### src/rtl/serial_pkg.sv
// Shared state encoding, parity-mode constants and parity helper for the serial receiver.
package serial_pkg;

    typedef enum logic [2:0] {
        S_IDLE,
        S_START,
        S_DATA,
        S_PARITY,
        S_STOP,
        S_WAIT_HIGH
    } rx_state_e;

    localparam int PARITY_NONE = 0;
    localparam int PARITY_EVEN = 1;
    localparam int PARITY_ODD  = 2;

    // data_xor is the XOR of all data bits; returns 1 when the parity bit disagrees with the mode.
    function automatic logic parity_mismatch(input logic data_xor, input logic par_bit, input int mode);
        logic sum;
        sum = data_xor ^ par_bit;
        return (mode == PARITY_ODD) ? ~sum : sum;
    endfunction

endpackage

### src/rtl/bit_timer.sv
// Down-counting bit timer: loads on a strobe, holds at zero and flags expiry while at zero.
module bit_timer #(
    parameter int WIDTH = 4
) (
    input  logic             m_clock,
    input  logic             p_reset,
    input  logic             load,
    input  logic [WIDTH-1:0] load_val,
    output logic             expire
);

    logic [WIDTH-1:0] count_q, count_d;

    always_comb begin
        count_d = count_q;
        if (load) begin
            count_d = load_val;
        end else if (count_q != '0) begin
            count_d = count_q - 1'b1;
        end
    end

    always_ff @(posedge m_clock) begin
        if (p_reset) begin
            count_q <= '0;
        end else begin
            count_q <= count_d;
        end
    end

    assign expire = (count_q == '0);

endmodule

### src/rtl/serial_rx.sv
// Asynchronous serial receiver with mid-bit sampling, optional parity, framing check and a
// one-word valid/ready output buffer that drops (and flags) frames completing while it is full.
module serial_rx
    import serial_pkg::*;
#(
    parameter int CLKS_PER_BIT = 650,
    parameter int DATA_BITS    = 8,
    parameter int PARITY       = 0,
    parameter int STOP_BITS    = 1,
    parameter int MSB_FIRST    = 0
) (
    input  logic                 m_clock,
    input  logic                 p_reset,
    input  logic                 RDX,
    output logic [DATA_BITS-1:0] rx_data,
    output logic                 rx_valid,
    input  logic                 rx_ready,
    output logic                 parity_err,
    output logic                 frame_err,
    output logic                 overrun,
    output logic                 busy
);

    localparam int TW = $clog2(CLKS_PER_BIT);
    localparam int CW = 4;
    localparam logic [TW-1:0] HALF_BIT  = TW'(CLKS_PER_BIT / 2);
    localparam logic [TW-1:0] FULL_BIT  = TW'(CLKS_PER_BIT - 1);
    localparam logic [CW-1:0] LAST_DATA = CW'(DATA_BITS - 1);
    localparam logic [CW-1:0] LAST_STOP = CW'(STOP_BITS - 1);

    rx_state_e            state_q, state_d;
    logic [1:0]           sync_q, sync_d;
    logic [CW-1:0]        bit_cnt_q, bit_cnt_d;
    logic [DATA_BITS-1:0] shift_q, shift_d;
    logic                 frm_perr_q, frm_perr_d;
    logic                 frm_ferr_q, frm_ferr_d;
    logic                 done_q, done_d;
    logic [DATA_BITS-1:0] rx_data_q, rx_data_d;
    logic                 rx_valid_q, rx_valid_d;
    logic                 parity_err_q, parity_err_d;
    logic                 frame_err_q, frame_err_d;
    logic                 overrun_q, overrun_d;

    logic          rxs;
    logic          stop_err;
    logic          tmr_load;
    logic [TW-1:0] tmr_val;
    logic          tmr_expire;

    assign sync_d = {sync_q[0], RDX};
    assign rxs    = sync_q[1];

    bit_timer #(
        .WIDTH(TW)
    ) u_bit_timer (
        .m_clock (m_clock),
        .p_reset (p_reset),
        .load    (tmr_load),
        .load_val(tmr_val),
        .expire  (tmr_expire)
    );

    // Frame FSM: every sample is taken when the timer expires, which lands mid-bit after the half-bit start wait.
    always_comb begin
        state_d    = state_q;
        bit_cnt_d  = bit_cnt_q;
        shift_d    = shift_q;
        frm_perr_d = frm_perr_q;
        frm_ferr_d = frm_ferr_q;
        done_d     = 1'b0;
        tmr_load   = 1'b0;
        tmr_val    = FULL_BIT;
        stop_err   = frm_ferr_q | ~rxs;
        case (state_q)
            S_IDLE: begin
                if (!rxs) begin
                    state_d    = S_START;
                    tmr_load   = 1'b1;
                    tmr_val    = HALF_BIT;
                    bit_cnt_d  = '0;
                    frm_perr_d = 1'b0;
                    frm_ferr_d = 1'b0;
                end
            end
            S_START: begin
                if (tmr_expire) begin
                    if (rxs) begin
                        state_d = S_IDLE;
                    end else begin
                        state_d  = S_DATA;
                        tmr_load = 1'b1;
                    end
                end
            end
            S_DATA: begin
                if (tmr_expire) begin
                    tmr_load = 1'b1;
                    if (MSB_FIRST != 0) begin
                        shift_d = {shift_q[DATA_BITS-2:0], rxs};
                    end else begin
                        shift_d = {rxs, shift_q[DATA_BITS-1:1]};
                    end
                    if (bit_cnt_q == LAST_DATA) begin
                        bit_cnt_d = '0;
                        state_d   = (PARITY != PARITY_NONE) ? S_PARITY : S_STOP;
                    end else begin
                        bit_cnt_d = bit_cnt_q + 1'b1;
                    end
                end
            end
            S_PARITY: begin
                if (tmr_expire) begin
                    tmr_load   = 1'b1;
                    frm_perr_d = parity_mismatch(^shift_q, rxs, PARITY);
                    state_d    = S_STOP;
                end
            end
            S_STOP: begin
                if (tmr_expire) begin
                    frm_ferr_d = stop_err;
                    if (bit_cnt_q == LAST_STOP) begin
                        done_d    = 1'b1;
                        bit_cnt_d = '0;
                        state_d   = stop_err ? S_WAIT_HIGH : S_IDLE;
                    end else begin
                        bit_cnt_d = bit_cnt_q + 1'b1;
                        tmr_load  = 1'b1;
                    end
                end
            end
            S_WAIT_HIGH: begin
                if (rxs) begin
                    state_d = S_IDLE;
                end
            end
            default: state_d = S_IDLE;
        endcase
    end

    // Output buffer: a completed frame loads only if the buffer is empty or being emptied this cycle.
    always_comb begin
        rx_data_d    = rx_data_q;
        rx_valid_d   = rx_valid_q;
        parity_err_d = parity_err_q;
        frame_err_d  = frame_err_q;
        overrun_d    = 1'b0;
        if (done_q) begin
            if (!rx_valid_q || rx_ready) begin
                rx_data_d    = shift_q;
                parity_err_d = frm_perr_q;
                frame_err_d  = frm_ferr_q;
                rx_valid_d   = 1'b1;
            end else begin
                overrun_d = 1'b1;
            end
        end else if (rx_valid_q && rx_ready) begin
            rx_valid_d = 1'b0;
        end
    end

    always_ff @(posedge m_clock) begin
        if (p_reset) begin
            state_q      <= S_IDLE;
            sync_q       <= 2'b11;
            bit_cnt_q    <= '0;
            shift_q      <= '0;
            frm_perr_q   <= 1'b0;
            frm_ferr_q   <= 1'b0;
            done_q       <= 1'b0;
            rx_data_q    <= '0;
            rx_valid_q   <= 1'b0;
            parity_err_q <= 1'b0;
            frame_err_q  <= 1'b0;
            overrun_q    <= 1'b0;
        end else begin
            state_q      <= state_d;
            sync_q       <= sync_d;
            bit_cnt_q    <= bit_cnt_d;
            shift_q      <= shift_d;
            frm_perr_q   <= frm_perr_d;
            frm_ferr_q   <= frm_ferr_d;
            done_q       <= done_d;
            rx_data_q    <= rx_data_d;
            rx_valid_q   <= rx_valid_d;
            parity_err_q <= parity_err_d;
            frame_err_q  <= frame_err_d;
            overrun_q    <= overrun_d;
        end
    end

    assign rx_data    = rx_data_q;
    assign rx_valid   = rx_valid_q;
    assign parity_err = parity_err_q;
    assign frame_err  = frame_err_q;
    assign overrun    = overrun_q;
    assign busy       = (state_q != S_IDLE);

endmodule

### config.mk
export PLATFORM = ihp-sg13g2
export DESIGN_NAME = serial_rx
export DESIGN_NICKNAME = d
export VERILOG_FILES = /design/src/rtl/serial_pkg.sv /design/src/rtl/bit_timer.sv /design/src/rtl/serial_rx.sv
export SDC_FILE = /design/constraint.sdc
export NUM_CORES = 1
export LEC_CHECK = 0
export ABC_AREA = 1
export BUFFER_PORTS_ARGS = -buffer_cell sg13g2_buf_2
export CAP_MARGIN = 5
export CORE_MARGIN = 20
export CORE_UTILIZATION = 63
export DETAILED_ROUTE_END_ITERATION = 10
export PLACE_DENSITY = 0.86
export SLEW_MARGIN = 20
export SYNTH_ARGS = -nofsm -noshare
export SYNTH_HDL_FRONTEND = slang
export SYNTH_SLANG_ARGS = --single-unit
### constraint.sdc
create_clock -name m_clock -period 2.7 [get_ports m_clock]
set_input_delay 0.27 -clock m_clock [delete_from_list [all_inputs] [get_ports m_clock]]
set_output_delay 0.27 -clock m_clock [all_outputs]
set_load 0.05 [all_outputs]
=== Word-level counts from Yosys, hierarchy flattened ===
Cells that the tools add are included.

* Reduce and logical (&&, ||, !) cells: 24
* Bitwise operators: 6
* Equality and inequality tests: 15
* Multiplexer cells: 37
* Add/sub/neg operators: 2

{| class="wikitable"
|+ Operator list
! cell !! number
|-
| two-way mux 10 bit || 4
|-
| two-way mux 3 bit || 9
|-
| two-way mux 4 bit || 5
|-
| case mux 3 bit (6 select lines) || 1
|-
| inequality test 2 bit (second input constant) || 8
|-
| two-way mux 1 bit || 13
|-
| case mux 4 bit (3 select lines) || 1
|-
| zero test 10 bit || 1
|-
| nonzero test 10 bit || 1
|-
| subtractor 10 x 1 -> 10 bit (second input constant) || 1
|-
| AND reduction 8 bit || 1
|-
| nonzero test 2 bit || 4
|-
| XOR reduction 8 bit || 1
|-
| == test 3 x 2 -> 1 bit (second input constant) || 2
|-
| == test 3 bit (second input constant) || 2
|-
| AND reduction 2 bit || 3
|-
| AND reduction 3 bit || 2
|-
| nonzero test 3 bit || 2
|-
| adder 4 x 1 -> 4 bit (second input constant) || 1
|-
| == test 4 x 3 -> 1 bit (second input constant) || 1
|-
| zero test 4 bit || 1
|-
| NOT 1 bit || 4
|-
| case mux 1 bit (2 select lines) || 2
|-
| case mux 1 bit (4 select lines) || 1
|-
| other kinds (12) || 13
|}

* Bits in registers: 42
* Bits of input ports: 4
* Output and inout port bits: 13

=== Longest topological paths before layout ===
Gate-level depths: netlist (run 1).

* Depth in word-level cells: 6
* Depth in mapped cells: 10
* Gate-level depth less buffers: 10

=== Modules after synthesis ===
Synthesis (run 1) repeated with hierarchy kept, for this count alone.

* Cell total of the unflattened synthesis: 269
* Area total of the unflattened synthesis: 3969.9 um^2

{| class="wikitable"
|+ Modules (own cells, without submodules)
! module !! times used !! area each (um^2) !! cells each !! sequential area each (um^2)
|-
| serial_rx || 1 || 2901.2 || 190 || 1567.6
|-
| bit_timer || 1 || 1068.7 || 79 || 489.9
|}

=== Worst setup path before layout (run 1) ===
OpenSTA, ideal clock, no wires.

* Kind: register -> register
* Start point: register u_bit_timer.count_q[1]
* End point: register shift_q[6]
* Data required time: 2578 ps
* Cell stages (with the launch flop): 10
* Library setup time: 122 ps
* Data arrival time: 1159 ps
* Setup slack: 1419 ps
* Cell sequence: dfrbpq_1 -> nor2_2 -> nand3_1 -> nor3_2 -> nand4_1 -> buf_4 -> nor2_2 -> buf_8 -> o21ai_1 -> a21oi_2

* Word-level cells in the longest chain between the ends: 2

{| class="wikitable"
|+ Ends and longest elaborated chain
! what !! RTL line !! source
|-
| from (decl) || bit_timer.sv:12 || <nowiki>logic [WIDTH-1:0] count_q, count_d;</nowiki>
|-
| from (signal assigned) || bit_timer.sv:27 || <nowiki>count_q <= count_d;</nowiki>
|-
| zero test 10 bit || bit_timer.sv:31 || <nowiki>assign expire = (count_q == '0);</nowiki>
|-
| AND reduction 2 bit (no source line) || - ||
|-
| to (signal assigned) || serial_rx.sv:179 || <nowiki>shift_q <= shift_d;</nowiki>
|-
| to (decl) || serial_rx.sv:34 || <nowiki>logic [DATA_BITS-1:0] shift_q, shift_d;</nowiki>
|}

No other way between the ends.
A chain may end at the register's enable or synchronous reset.

=== Worst setup path in the final report (run 1) ===
* Start point: register u_bit_timer.count_q[1]
* End point: register shift_q[2]

The elaborated chain is that of the path after synthesis.

==> impl_results.md, run 1 <==
- Clock-pin slew on the worst setup and hold paths: 0.05 ns
- Worst-margin pin slew: roughly 0.38 ns
- Final core occ: 0.795
- Mean Syn Cell Area: 15.2 sq um
- Root buffer cell: buf_4
- Setup slack, reg-to-reg: 0.83 ns
- Sequential fraction of the synthesis area: 0.533
- Drt pass-1 iters: 4
- Design Power: roughly 1.8 mW
- Synth Register Bits: 42
- IR drop worst, VDD: 2800 uV
- WHS Path Cells: 2
- Worst Skew: 0.00920 ns
- Routed len/inst: about 17 microns
- Layout area overhead: 15.1%
- Min setup slack post-route: 0.831 ns
- CTS Sinks: 42
- Hold WC Path Type: in -> reg
- Mapped Area: between 3000 and 4000 sq um
- CTS tree: done
- WHS Endpoint: sync_q[0]$_SDFF_PP1_
- Routed vias: between 1,500 and 2,000
- Count leader, synth: inv_1
- Pins over their fanout limit: 0
- Slew Viols, Final: 0
- Setup Buffers After CTS: 0
- Dpl hpwl: 4380 microns
- DP Area: 4280 sq um
- Critical Path Source Type: flip-flop
- Outcome: complete, no violations
- Worst R2R Path Depth: 9
- Rel. slew slack: 0.850
- Synth Flop Type: dfrbpq_1
- Multi-input gate area: 1470 sq um
- Overflow after GRT: 0
- WS Path Type: reg -> reg
- NumNets Final: 327
- Required @ worst endpoint: roughly 2.8 ns
- Post-Place Setup Slack: ~0.86 ns
- Top cells by count, synth: inv_1 (43), dfrbpq_1 (42), a21oi_1 (34)
- First-pass GRT wire length: around 9500 microns
- CP max FO: 8
- Share of the synthesized area in the top cell type: 0.533
- # H-tree levels: 3
- Initial antenna violation count: 0
- Pin count of the biggest net entering global routing: 9
- # setup viols final: 0
- Endpoints failing hold: 0
- Critical Path AT: 1.97 ns
- R2r startpoint: u_bit_timer.count_q[1]$_SDFFE_PP0P_
- Clock Latency Late Sink: roughly 0.23 ns
- CP endpoint kind: flip-flop
- Drt total wl: 5570 microns
- Post-cts sizing count: 0
- Hold Buf Count CTS: 0
- HP Start: RDX
- Final Non-Filler Cells: about 330
- DR DRC count: 0
- Die width: 118 microns
- Post-route setup TNS: 0 ns
- Routed wl Metal4: roughly 110 microns
- Fill cells: 237
- CTS Buf Count: 9
- Final ANT Viol Nets: 0
- Largest area contributor in the netlist: dfrbpq_1
- Vias in the first global route: 1,723
- Distinct cells, synth: 24
- Tap cell count: 0
- Tot GR Track Use: 0.0602
- Initial Util: 0.691
- I/O pins: 17
- WL Metal2: 2980 microns
- Period minus WS final: 1.87 ns
- Share of layout cells above drive strength 1: 0.0979
- # rows: 19
- Design area: 4440 sq um
- Post-Synthesis Cells: roughly 250
- R2R Path End: shift_q[2]$_SDFFE_PP0P_
- Synth area leaders: dfrbpq_1 (53%), a21oi_1 (8.0%), o21ai_1 (6.1%), inv_1 (6.1%), nand2_1 (4.9%)
- Core area: 5580 sq um
- Port bufs: 16
- Placed insts: roughly 310
- Leakage: roughly 95 nW
- DR WL Metal3: 2490 microns
- Synthesis warning total: 1
- Final GP Congestion: 0.485
- Peak Freq: about 0.53 GHz
- Max Cap Violations: 0
- Period utilisation layout: 0.692
- RSZ-0062 raised after global routing: no
- Hold slack: ~0.20 ns
- Max Root-Sink Buffers: 2
- PwrDens: 406 nW/um^2
- Initial DRC Count: 74
- DIE HEIGHT: between 100 and 150 microns
- Seq. cell area: 2060 sq um
- # diodes: 0
- Die area: 14,000 sq um
- Vias per inst: 5.20
[routing by layer]
metal | share of wire | up-vias | GRT usage
Metal1 | - | 948 | -
Metal2 | 0.54 | 723 | 0.149
Metal3 | 0.45 | 28 | 0.0977
Metal4 | 0.019 | 0 | 0
Metal5 | 0 | - | 0
[area by class of cell]
cell class | count | area share
sequential | 42 | 0.463
multi-input combinational | 160 | 0.331
tie | 42 | 0.0686
inverter | 43 | 0.0527
timing repair buffer | 25 | 0.0474
clock buffer | 9 | 0.0294
clock inverter | 6 | 0.00735
[sequential cells by signal, summed over array words and instances, names as in the netlist, 2 cells and up]
| signal | cells |
|---|---|
| bit_cnt_q | 4 |
| rx_data | 8 |
| shift_q | 8 |
| state_q | 3 |
| sync_q | 2 |
| u_bit_timer.count_q | 10 |
[critical path: stages, from the launching register on]
cell      delay, ns
dfrbpq_1       0.20
nor2_2         0.09
nand3_1        0.20
nor3_2         0.14
nand4_1        0.35
nor2_2         0.21
buf_1          0.17
buf_1          0.19
o21ai_1        0.10
a21oi_1        0.08
[how the worst max path moves through the flow]
stage / start / endpoint / slack [ns] / depth (start not counted)
finish: u_bit_timer.count_q[1]$_SDFFE_PP0P_ / shift_q[2]$_SDFFE_PP0P_ / 0.83 / 9
global route: u_bit_timer.count_q[1]$_SDFFE_PP0P_ / shift_q[2]$_SDFFE_PP0P_ / 0.65 / 9
CTS: u_bit_timer.count_q[1]$_SDFFE_PP0P_ / shift_q[2]$_SDFFE_PP0P_ / 0.84 / 9
detailed placement: u_bit_timer.count_q[1]$_SDFFE_PP0P_ / shift_q[2]$_SDFFE_PP0P_ / 0.86 / 9
global placement: u_bit_timer.count_q[1]$_SDFFE_PP0P_ / shift_q[6]$_SDFFE_PP0P_ / 1.00 / 9
floorplan: u_bit_timer.count_q[1]$_SDFFE_PP0P_ / shift_q[6]$_SDFFE_PP0P_ / 1.42 / 9
[cell families after synthesis]
kind of cell / after synthesis / share of synthesized area
AOI/OAI and AO/OA: 65 / 0.159
xor gates and xnor gates: 12 / 0.0451
buffers and inverters: 51 / 0.0837
DFF: 42 / 0.533
other: 1 / 0.00188
and+or+nand+nor: 83 / 0.177
[layout by cell type (no fill, tap or decap), drive strengths merged]
cell type,Yosys,layout
buf,8,34
o21ai,26,26
nand2,27,27
a221oi,1,1
nor3,7,7
nor4,1,1
nor2,24,24
nand4,2,2
a22oi,1,1
nand3,9,9
a21oi,37,37
xnor2,10,10
tiehi,1,42
nand2b,8,8
inv,43,49
nor2b,5,5
xor2,2,2
dfrbpq,42,42
[power by group]
| part | total (mW) | internal (mW) | switching [mW] |
|---|---|---|---|
| logic | 0.499 | 0.190 | 0.309 |
| registers | 1.03 | 0.989 | 0.0444 |
| clock network | 0.271 | 0.129 | 0.142 |
| total | 1.80 | 1.31 | 0.495 |
(Power assumes the default switching activity.)
==> inputs of run 2 (changes only) <==
--- a/config.mk
+++ b/config.mk
@@ -9,9 +9,9 @@
 export BUFFER_PORTS_ARGS = -buffer_cell sg13g2_buf_2
 export CAP_MARGIN = 5
 export CORE_MARGIN = 20
-export CORE_UTILIZATION = 63
+export CORE_UTILIZATION = 59
 export DETAILED_ROUTE_END_ITERATION = 10
-export PLACE_DENSITY = 0.86
+export PLACE_DENSITY = 0.81
 export SLEW_MARGIN = 20
 export SYNTH_ARGS = -nofsm -noshare
 export SYNTH_HDL_FRONTEND = slang
==> constraint.sdc (replaced) <==
create_clock -name m_clock -period 1.9 [get_ports m_clock]
set_input_delay 0.19 -clock m_clock [delete_from_list [all_inputs] [get_ports m_clock]]
set_output_delay 0.19 -clock m_clock [all_outputs]
set_load 0.05 [all_outputs]
==> run 2 against run 1 <==
Clock skew shrank 0.0047 ns. Maximum frequency grew 19%. Sequential cell count is the same. Largest power group unchanged. Clock power increased by 40%. Worst hold slack got worse by 0.079 ns. First-iteration DRC count down 4.1%. Critical path depth is the same. Largest cell class unchanged. Register-to-register slack got worse by 0.50 ns. Highest routed layer unchanged. Core utilization shrank 6.4 points. Routed wire length shrank 1.1%. Design area up 0.33%. Global-route usage shrank 0.13 points.
==> impl_results.md, run 2 (synthesized netlist as in run 1, its figures left out) <==
- Outcome: complete, no violations
- CP max FO: 8 (unchanged)
- WHS Endpoint: sync_q[0]$_SDFF_PP1_
- Fill cells: 303 (+28%)
- NumNets Final: 329 (+0.61%)
- PwrDens: 576 nW/um^2 (+42%)
- Pins over their fanout limit: 0 (unchanged)
- Critical Path AT: 1.66 ns (-0.31 ns)
- CP endpoint kind: flip-flop
- Final GP Congestion: 0.463 (-4.4%)
- Max Root-Sink Buffers: 2 (unchanged)
- Drt total wl: 5510 microns (-1.1%)
- Die area: 14,600 sq um (+4.5%)
- Clock Latency Late Sink: 0.22 ns (about the same)
- Top delay family on crit path: simple AND/OR/NAND/NOR gates
- Leakage: 119 nW (+26%)
- Rel. slew slack: 0.919 (+0.0686)
- Worst R2R Path Depth: 9 (unchanged)
- Post-route setup TNS: 0 ns (unchanged)
- Vias in the first global route: 1,720 (-0.17%)
- Die width: 121 microns (+2.2%)
- Initial DRC Count: 71 (-4.1%)
- Pin count of the biggest net entering global routing: 9 (unchanged)
- Vias per inst: 5.19 (about the same)
- Period utilisation layout: 0.828 (+0.136)
- Slew Viols, Final: 0 (unchanged)
- Slowest stage cell, crit path: nand3_1
- WP buf/inv: 2 (unchanged)
- Most frequent cells in the layout: inv_1 (49), dfrbpq_1 (42), tiehi (42)
- Overflow after GRT: 0 (unchanged)
- RSZ-0062 raised after global routing: no
- # setup viols final: 0 (unchanged)
- CTS Buf Count: 9 (unchanged)
- Routed vias: 1,709 (+0.59%)
- Hold Buf Count CTS: 0 (unchanged)
- HP Start: RDX
- Drt pass-1 iters: 4 (unchanged)
- Max Cap Violations: 0 (unchanged)
- Core area: 6100 sq um (+9.2%)
- Hold slack: 0.120 ns (-0.0788 ns)
- Initial antenna violation count: 0 (unchanged)
- R2R Path End: shift_q[0]$_SDFFE_PP0P_
- I/O pins: 17 (unchanged)
- Most common cell after layout, fill and taps aside: inv_1
- Tot GR Track Use: 0.0588 (-0.00134)
- Root buffer cell: buf_4
- # H-tree levels: 3 (unchanged)
- Final ANT Viol Nets: 0 (unchanged)
- # rows: 20 (+1)
- CTS tree: done
- Setup Buffers After CTS: 0 (unchanged)
- Max stage delay on crit path: 0.20 ns (-0.15 ns)
- WHS Path Cells: 2 (unchanged)
- Largest register FFs: 10 (unchanged)
- Setup crit start: u_bit_timer.count_q[1]$_SDFFE_PP0P_
- # diodes: 0 (unchanged)
- Critical Path Source Type: flip-flop
- Tap cell count: 0 (unchanged)
- IR drop worst, VDD: 3910 uV (+40%)
- Worst-path cell chain: nor2_2, nand3_1, nor3_2, nand4_1, buf_1, nor2_2, buf_1, o21ai_1, a21oi_1
- Required @ worst endpoint: 1.99 ns (-0.81 ns)
- Period minus WS final: 1.57 ns (-0.296 ns)
- Worst-margin pin slew: 0.203 ns (-0.172 ns)
- Worst Skew: 0.00451 ns (-0.00469 ns)
- CTS Sinks: 42 (unchanged)
- Endpoints failing hold: 0 (unchanged)
- Routed len/inst: 16.8 microns (-1.7%)
- Layout area overhead: 15.5%
- Share of layout cells above drive strength 1: 0.0973 (-0.000595)
- Hold WC Path Type: in -> reg
- Setup slack, reg-to-reg: 0.33 ns (-0.50 ns)
- DR DRC count: 0 (unchanged)
- Peak Freq: 0.636 GHz (+19%)
- Post-cts sizing count: 0 (unchanged)
- Multi-input gate area: 1470 sq um (unchanged)
- DIE HEIGHT: 121 microns (+2.2%)
- Dpl hpwl: 4410 microns (+0.61%)
- Top reg by flops: u_bit_timer.count_q
- Clock-pin slew on the worst setup and hold paths: 0.05 ns (about the same)
- R2r startpoint: u_bit_timer.count_q[1]$_SDFFE_PP0P_
- WS Path Type: reg -> reg
- Initial Util: 0.633 (-0.0580)
- Port bufs: 16 (unchanged)
- Seq. cell area: 2060 sq um (unchanged)
- First-pass GRT wire length: 9400 microns (-1.1%)
==> run 2: changes by cell type in the layout (fill, tap and decap cells not counted) <==
cell	delta
buf_1	+2
==> run 2: cell type report <==
type / instances / area share
Timing Repair Buffer: 27 / 0.0505
Inverter: 43 / 0.0525
Multi-Input combinational cell: 160 / 0.330
Sequential cell: 42 / 0.462
Tie cell: 42 / 0.0684
Clock buffer: 9 / 0.0293
Clock inverter: 6 / 0.00733
==> run 2: how the worst max path moves through the flow <==
stage                                   end  slack [ns]  cells after the start
floorplan           shift_q[6]$_SDFFE_PP0P_        0.62                      9
global placement    shift_q[6]$_SDFFE_PP0P_        0.43                      9
detailed placement  shift_q[0]$_SDFFE_PP0P_        0.35                      9
CTS                 shift_q[0]$_SDFFE_PP0P_        0.34                      9
global route        shift_q[0]$_SDFFE_PP0P_        0.14                      9
finish              shift_q[0]$_SDFFE_PP0P_        0.33                      9
==> run 2: power by group <==
part	total, mW	internal [mW]	switching, mW
sequential	1.47	1.41	0.0600
combinational	0.720	0.274	0.446
clock	0.380	0.183	0.197
total	2.57	1.86	0.703
==> run 2: metrics by stage <==
| stage | cell area (sq um) | util | setup slack (ns) | cells | power (mW) |
|---|---|---|---|---|---|
| final | 4460 | 0.731 | 0.327 | 329 | 2.57 |
| after global routing | 4460 | 0.731 | 0.145 | 329 | 2.72 |
| after CTS | 4460 | 0.731 | 0.340 | 329 | 2.58 |
| after detailed placement | 4290 | 0.704 | 0.354 | 314 | 2.19 |
| after global placement | 4290 | 0.704 | 0.434 | 314 | 2.17 |
| after floorplan | 4160 | - | 0.619 | 295 | 2.06 |
==> run 2: layer usage <==
| layer | wire length (microns) | GRT usage | vias to the layer above |
|---|---|---|---|
| Metal5 | 0 | 0 | - |
| Metal4 | 106 | 0 | 0 |
| Metal3 | 2570 | 0.0971 | 22 |
| Metal2 | 2840 | 0.144 | 737 |
| Metal1 | - | - | 950 |
==> inputs of run 3 (changes only) <==
==> constraint.sdc (replaced) <==
create_clock -name m_clock -period 1.63 [get_ports m_clock]
set_input_delay 0.163 -clock m_clock [delete_from_list [all_inputs] [get_ports m_clock]]
set_output_delay 0.163 -clock m_clock [all_outputs]
set_load 0.05 [all_outputs]
==> run 3 against run 2 <==
Critical path depth unchanged. Sequential cell count unchanged. Global-route usage increased by 0.21 points. Setup slack got worse by 0.14 ns. Critical endpoint is now shift_q[6]$_SDFFE_PP0P_. Largest cell class unchanged.
==> impl_results.md, run 3 (synthesized netlist as in run 1, its figures left out) <==
- Worst-path cell chain: nor2_2, nand3_1, nor3_2, nand4_1, buf_1, nor2_2, buf_2, o21ai_1, a21oi_2
- PwrDens: 673 nW/um^2 (+17%)
- Critical Path AT: 1.55 ns (-0.11 ns)
- Vias in the first global route: 1,724 (+0.23%)
- Critical Path Source Type: flip-flop
- Worst-margin pin slew: 0.216 ns (+0.0124 ns)
- Hold WC Path Type: in -> reg
- Fill cells: 289 (-4.6%)
- Clock Latency Late Sink: 0.23 ns (about the same)
- Endpoints failing hold: 0 (unchanged)
- Max Root-Sink Buffers: 2 (unchanged)
- Final ANT Viol Nets: 0 (unchanged)
- # rows: 20 (unchanged)
- I/O pins: 17 (unchanged)
- Largest register FFs: 10 (unchanged)
- Max Cap Violations: 0 (unchanged)
- Die area: 14,600 sq um (unchanged)
- CP endpoint kind: flip-flop
- CTS Sinks: 42 (unchanged)
- Tap cell count: 0 (unchanged)
- Period minus WS final: 1.45 ns (-0.126 ns)
- Required @ worst endpoint: 1.74 ns (-0.25 ns)
- Multi-input gate area: 1480 sq um (+0.37%)
- # diodes: 0 (unchanged)
- Top reg by flops: u_bit_timer.count_q
- Drt total wl: 5740 microns (+4.1%)
- # setup viols final: 0 (unchanged)
- Peak Freq: 0.691 GHz (+8.7%)
- Pins over their fanout limit: 0 (unchanged)
- Drt pass-1 iters: 4 (unchanged)
- CTS tree: done
- Hold Buf Count CTS: 0 (unchanged)
- Rel. slew slack: 0.914 (-0.00495)
- DR DRC count: 0 (unchanged)
- Layout area overhead: 15.8%
- Leakage: 122 nW (+2.6%)
- NumNets Final: 330 (+0.30%)
- Die width: 121 microns (unchanged)
- Seq. cell area: 2060 sq um (unchanged)
- WP buf/inv: 2 (unchanged)
- Final core occ: 0.733 (+0.00238)
- Final GP Congestion: 0.464 (+0.15%)
- Port bufs: 16 (unchanged)
- Worst Skew: 0.00426 ns (-0.000245 ns)
- Setup slack, reg-to-reg: 0.18 ns (-0.14 ns)
- Post-route setup TNS: 0 ns (unchanged)
- Worst path most repeated cell: nor2_2
- Overflow after GRT: 0 (unchanged)
- Share of layout cells above drive strength 1: 0.103 (+0.00577)
- Max stage delay on crit path: 0.19 ns (about the same)
- CTS Buf Count: 9 (unchanged)
- DP Area: 4300 sq um (+0.17%)
- CP max FO: 8 (unchanged)
- Initial DRC Count: 74 (+4.2%)
- Slowest stage cell, crit path: dfrbpq_1
- Root buffer cell: buf_4
- First-pass GRT wire length: 9690 microns (+3.1%)
- Routed len/inst: 17.4 microns (+3.8%)
- WS Path Type: reg -> reg
- Top delay family on crit path: simple AND/OR/NAND/NOR gates
- DIE HEIGHT: 121 microns (unchanged)
- Period utilisation layout: 0.888 (+0.0600)
- Pin count of the biggest net entering global routing: 9 (unchanged)
- Clock-pin slew on the worst setup and hold paths: 0.05 ns (about the same)
- Slew Viols, Final: 0 (unchanged)
- Core area: 6100 sq um (unchanged)
- Design Power: 3.01 mW (+17%)
- Design area: 4470 sq um (+0.33%)
- Hold slack: 0.0974 ns (-0.0223 ns)
- Vias per inst: 5.17 (-0.42%)
- Most frequent cells in the layout: inv_1 (49), dfrbpq_1 (42), tiehi (42)
- Initial Util: 0.633 (unchanged)
- RSZ-0062 raised after global routing: no
- Dpl hpwl: 4430 microns (+0.52%)
- Setup Buffers After CTS: 0 (unchanged)
- IR drop worst, VDD: 5240 uV (+34%)
- Initial antenna violation count: 0 (unchanged)
- # H-tree levels: 3 (unchanged)
- Tot GR Track Use: 0.0609 (+0.00207)
- Outcome: complete, no violations
- Routed vias: 1,707 (-0.12%)
- Post-cts sizing count: 0 (unchanged)
- Most common cell after layout, fill and taps aside: inv_1
## run 3: cell count changes in the layout (fill, tap and decap cells not counted), sizes merged
cell  delta
buf      +1
## run 3: final timing paths
kind	cells after the start	start	to
hold / removal	2	RDX	sync_q[0]$_SDFF_PP1_
hold reg to reg	1	sync_q[0]$_SDFF_PP1_	sync_q[1]$_SDFF_PP1_
setup / recovery	9	u_bit_timer.count_q[1]$_SDFFE_PP0P_	shift_q[6]$_SDFFE_PP0P_
setup reg to reg	9	u_bit_timer.count_q[1]$_SDFFE_PP0P_	shift_q[6]$_SDFFE_PP0P_
## run 3: report_power, final
part	internal (mW)	switching (mW)
clock	0.214	0.236
sequential	1.64	0.0708
combinational	0.326	0.522
total	2.18	0.829
## run 3: cell type report
cell class | count | area share
clock buffer | 9 | 0.0292
clock inverter | 6 | 0.00731
inverter | 43 | 0.0524
multi-input combinational | 160 | 0.330
sequential | 42 | 0.460
tie | 42 | 0.0682
timing repair buffer | 28 | 0.0524
## run 3: metal layers
layer,up-vias,part of all wire,track usage,wire [microns]
Metal1,956,-,-,-
Metal2,726,0.55,0.160,3170
Metal3,21,0.42,0.0918,2430
Metal4,4,0.021,0,123
Metal5,-,0.0031,0,18
## run 3: per-stage QoR
stage	setup WS [ns]	instances
after global routing	0.0261	330
final	0.183	330
after global placement	0.270	315
after CTS	0.135	330
after detailed placement	0.154	315
after floorplan	0.349	295
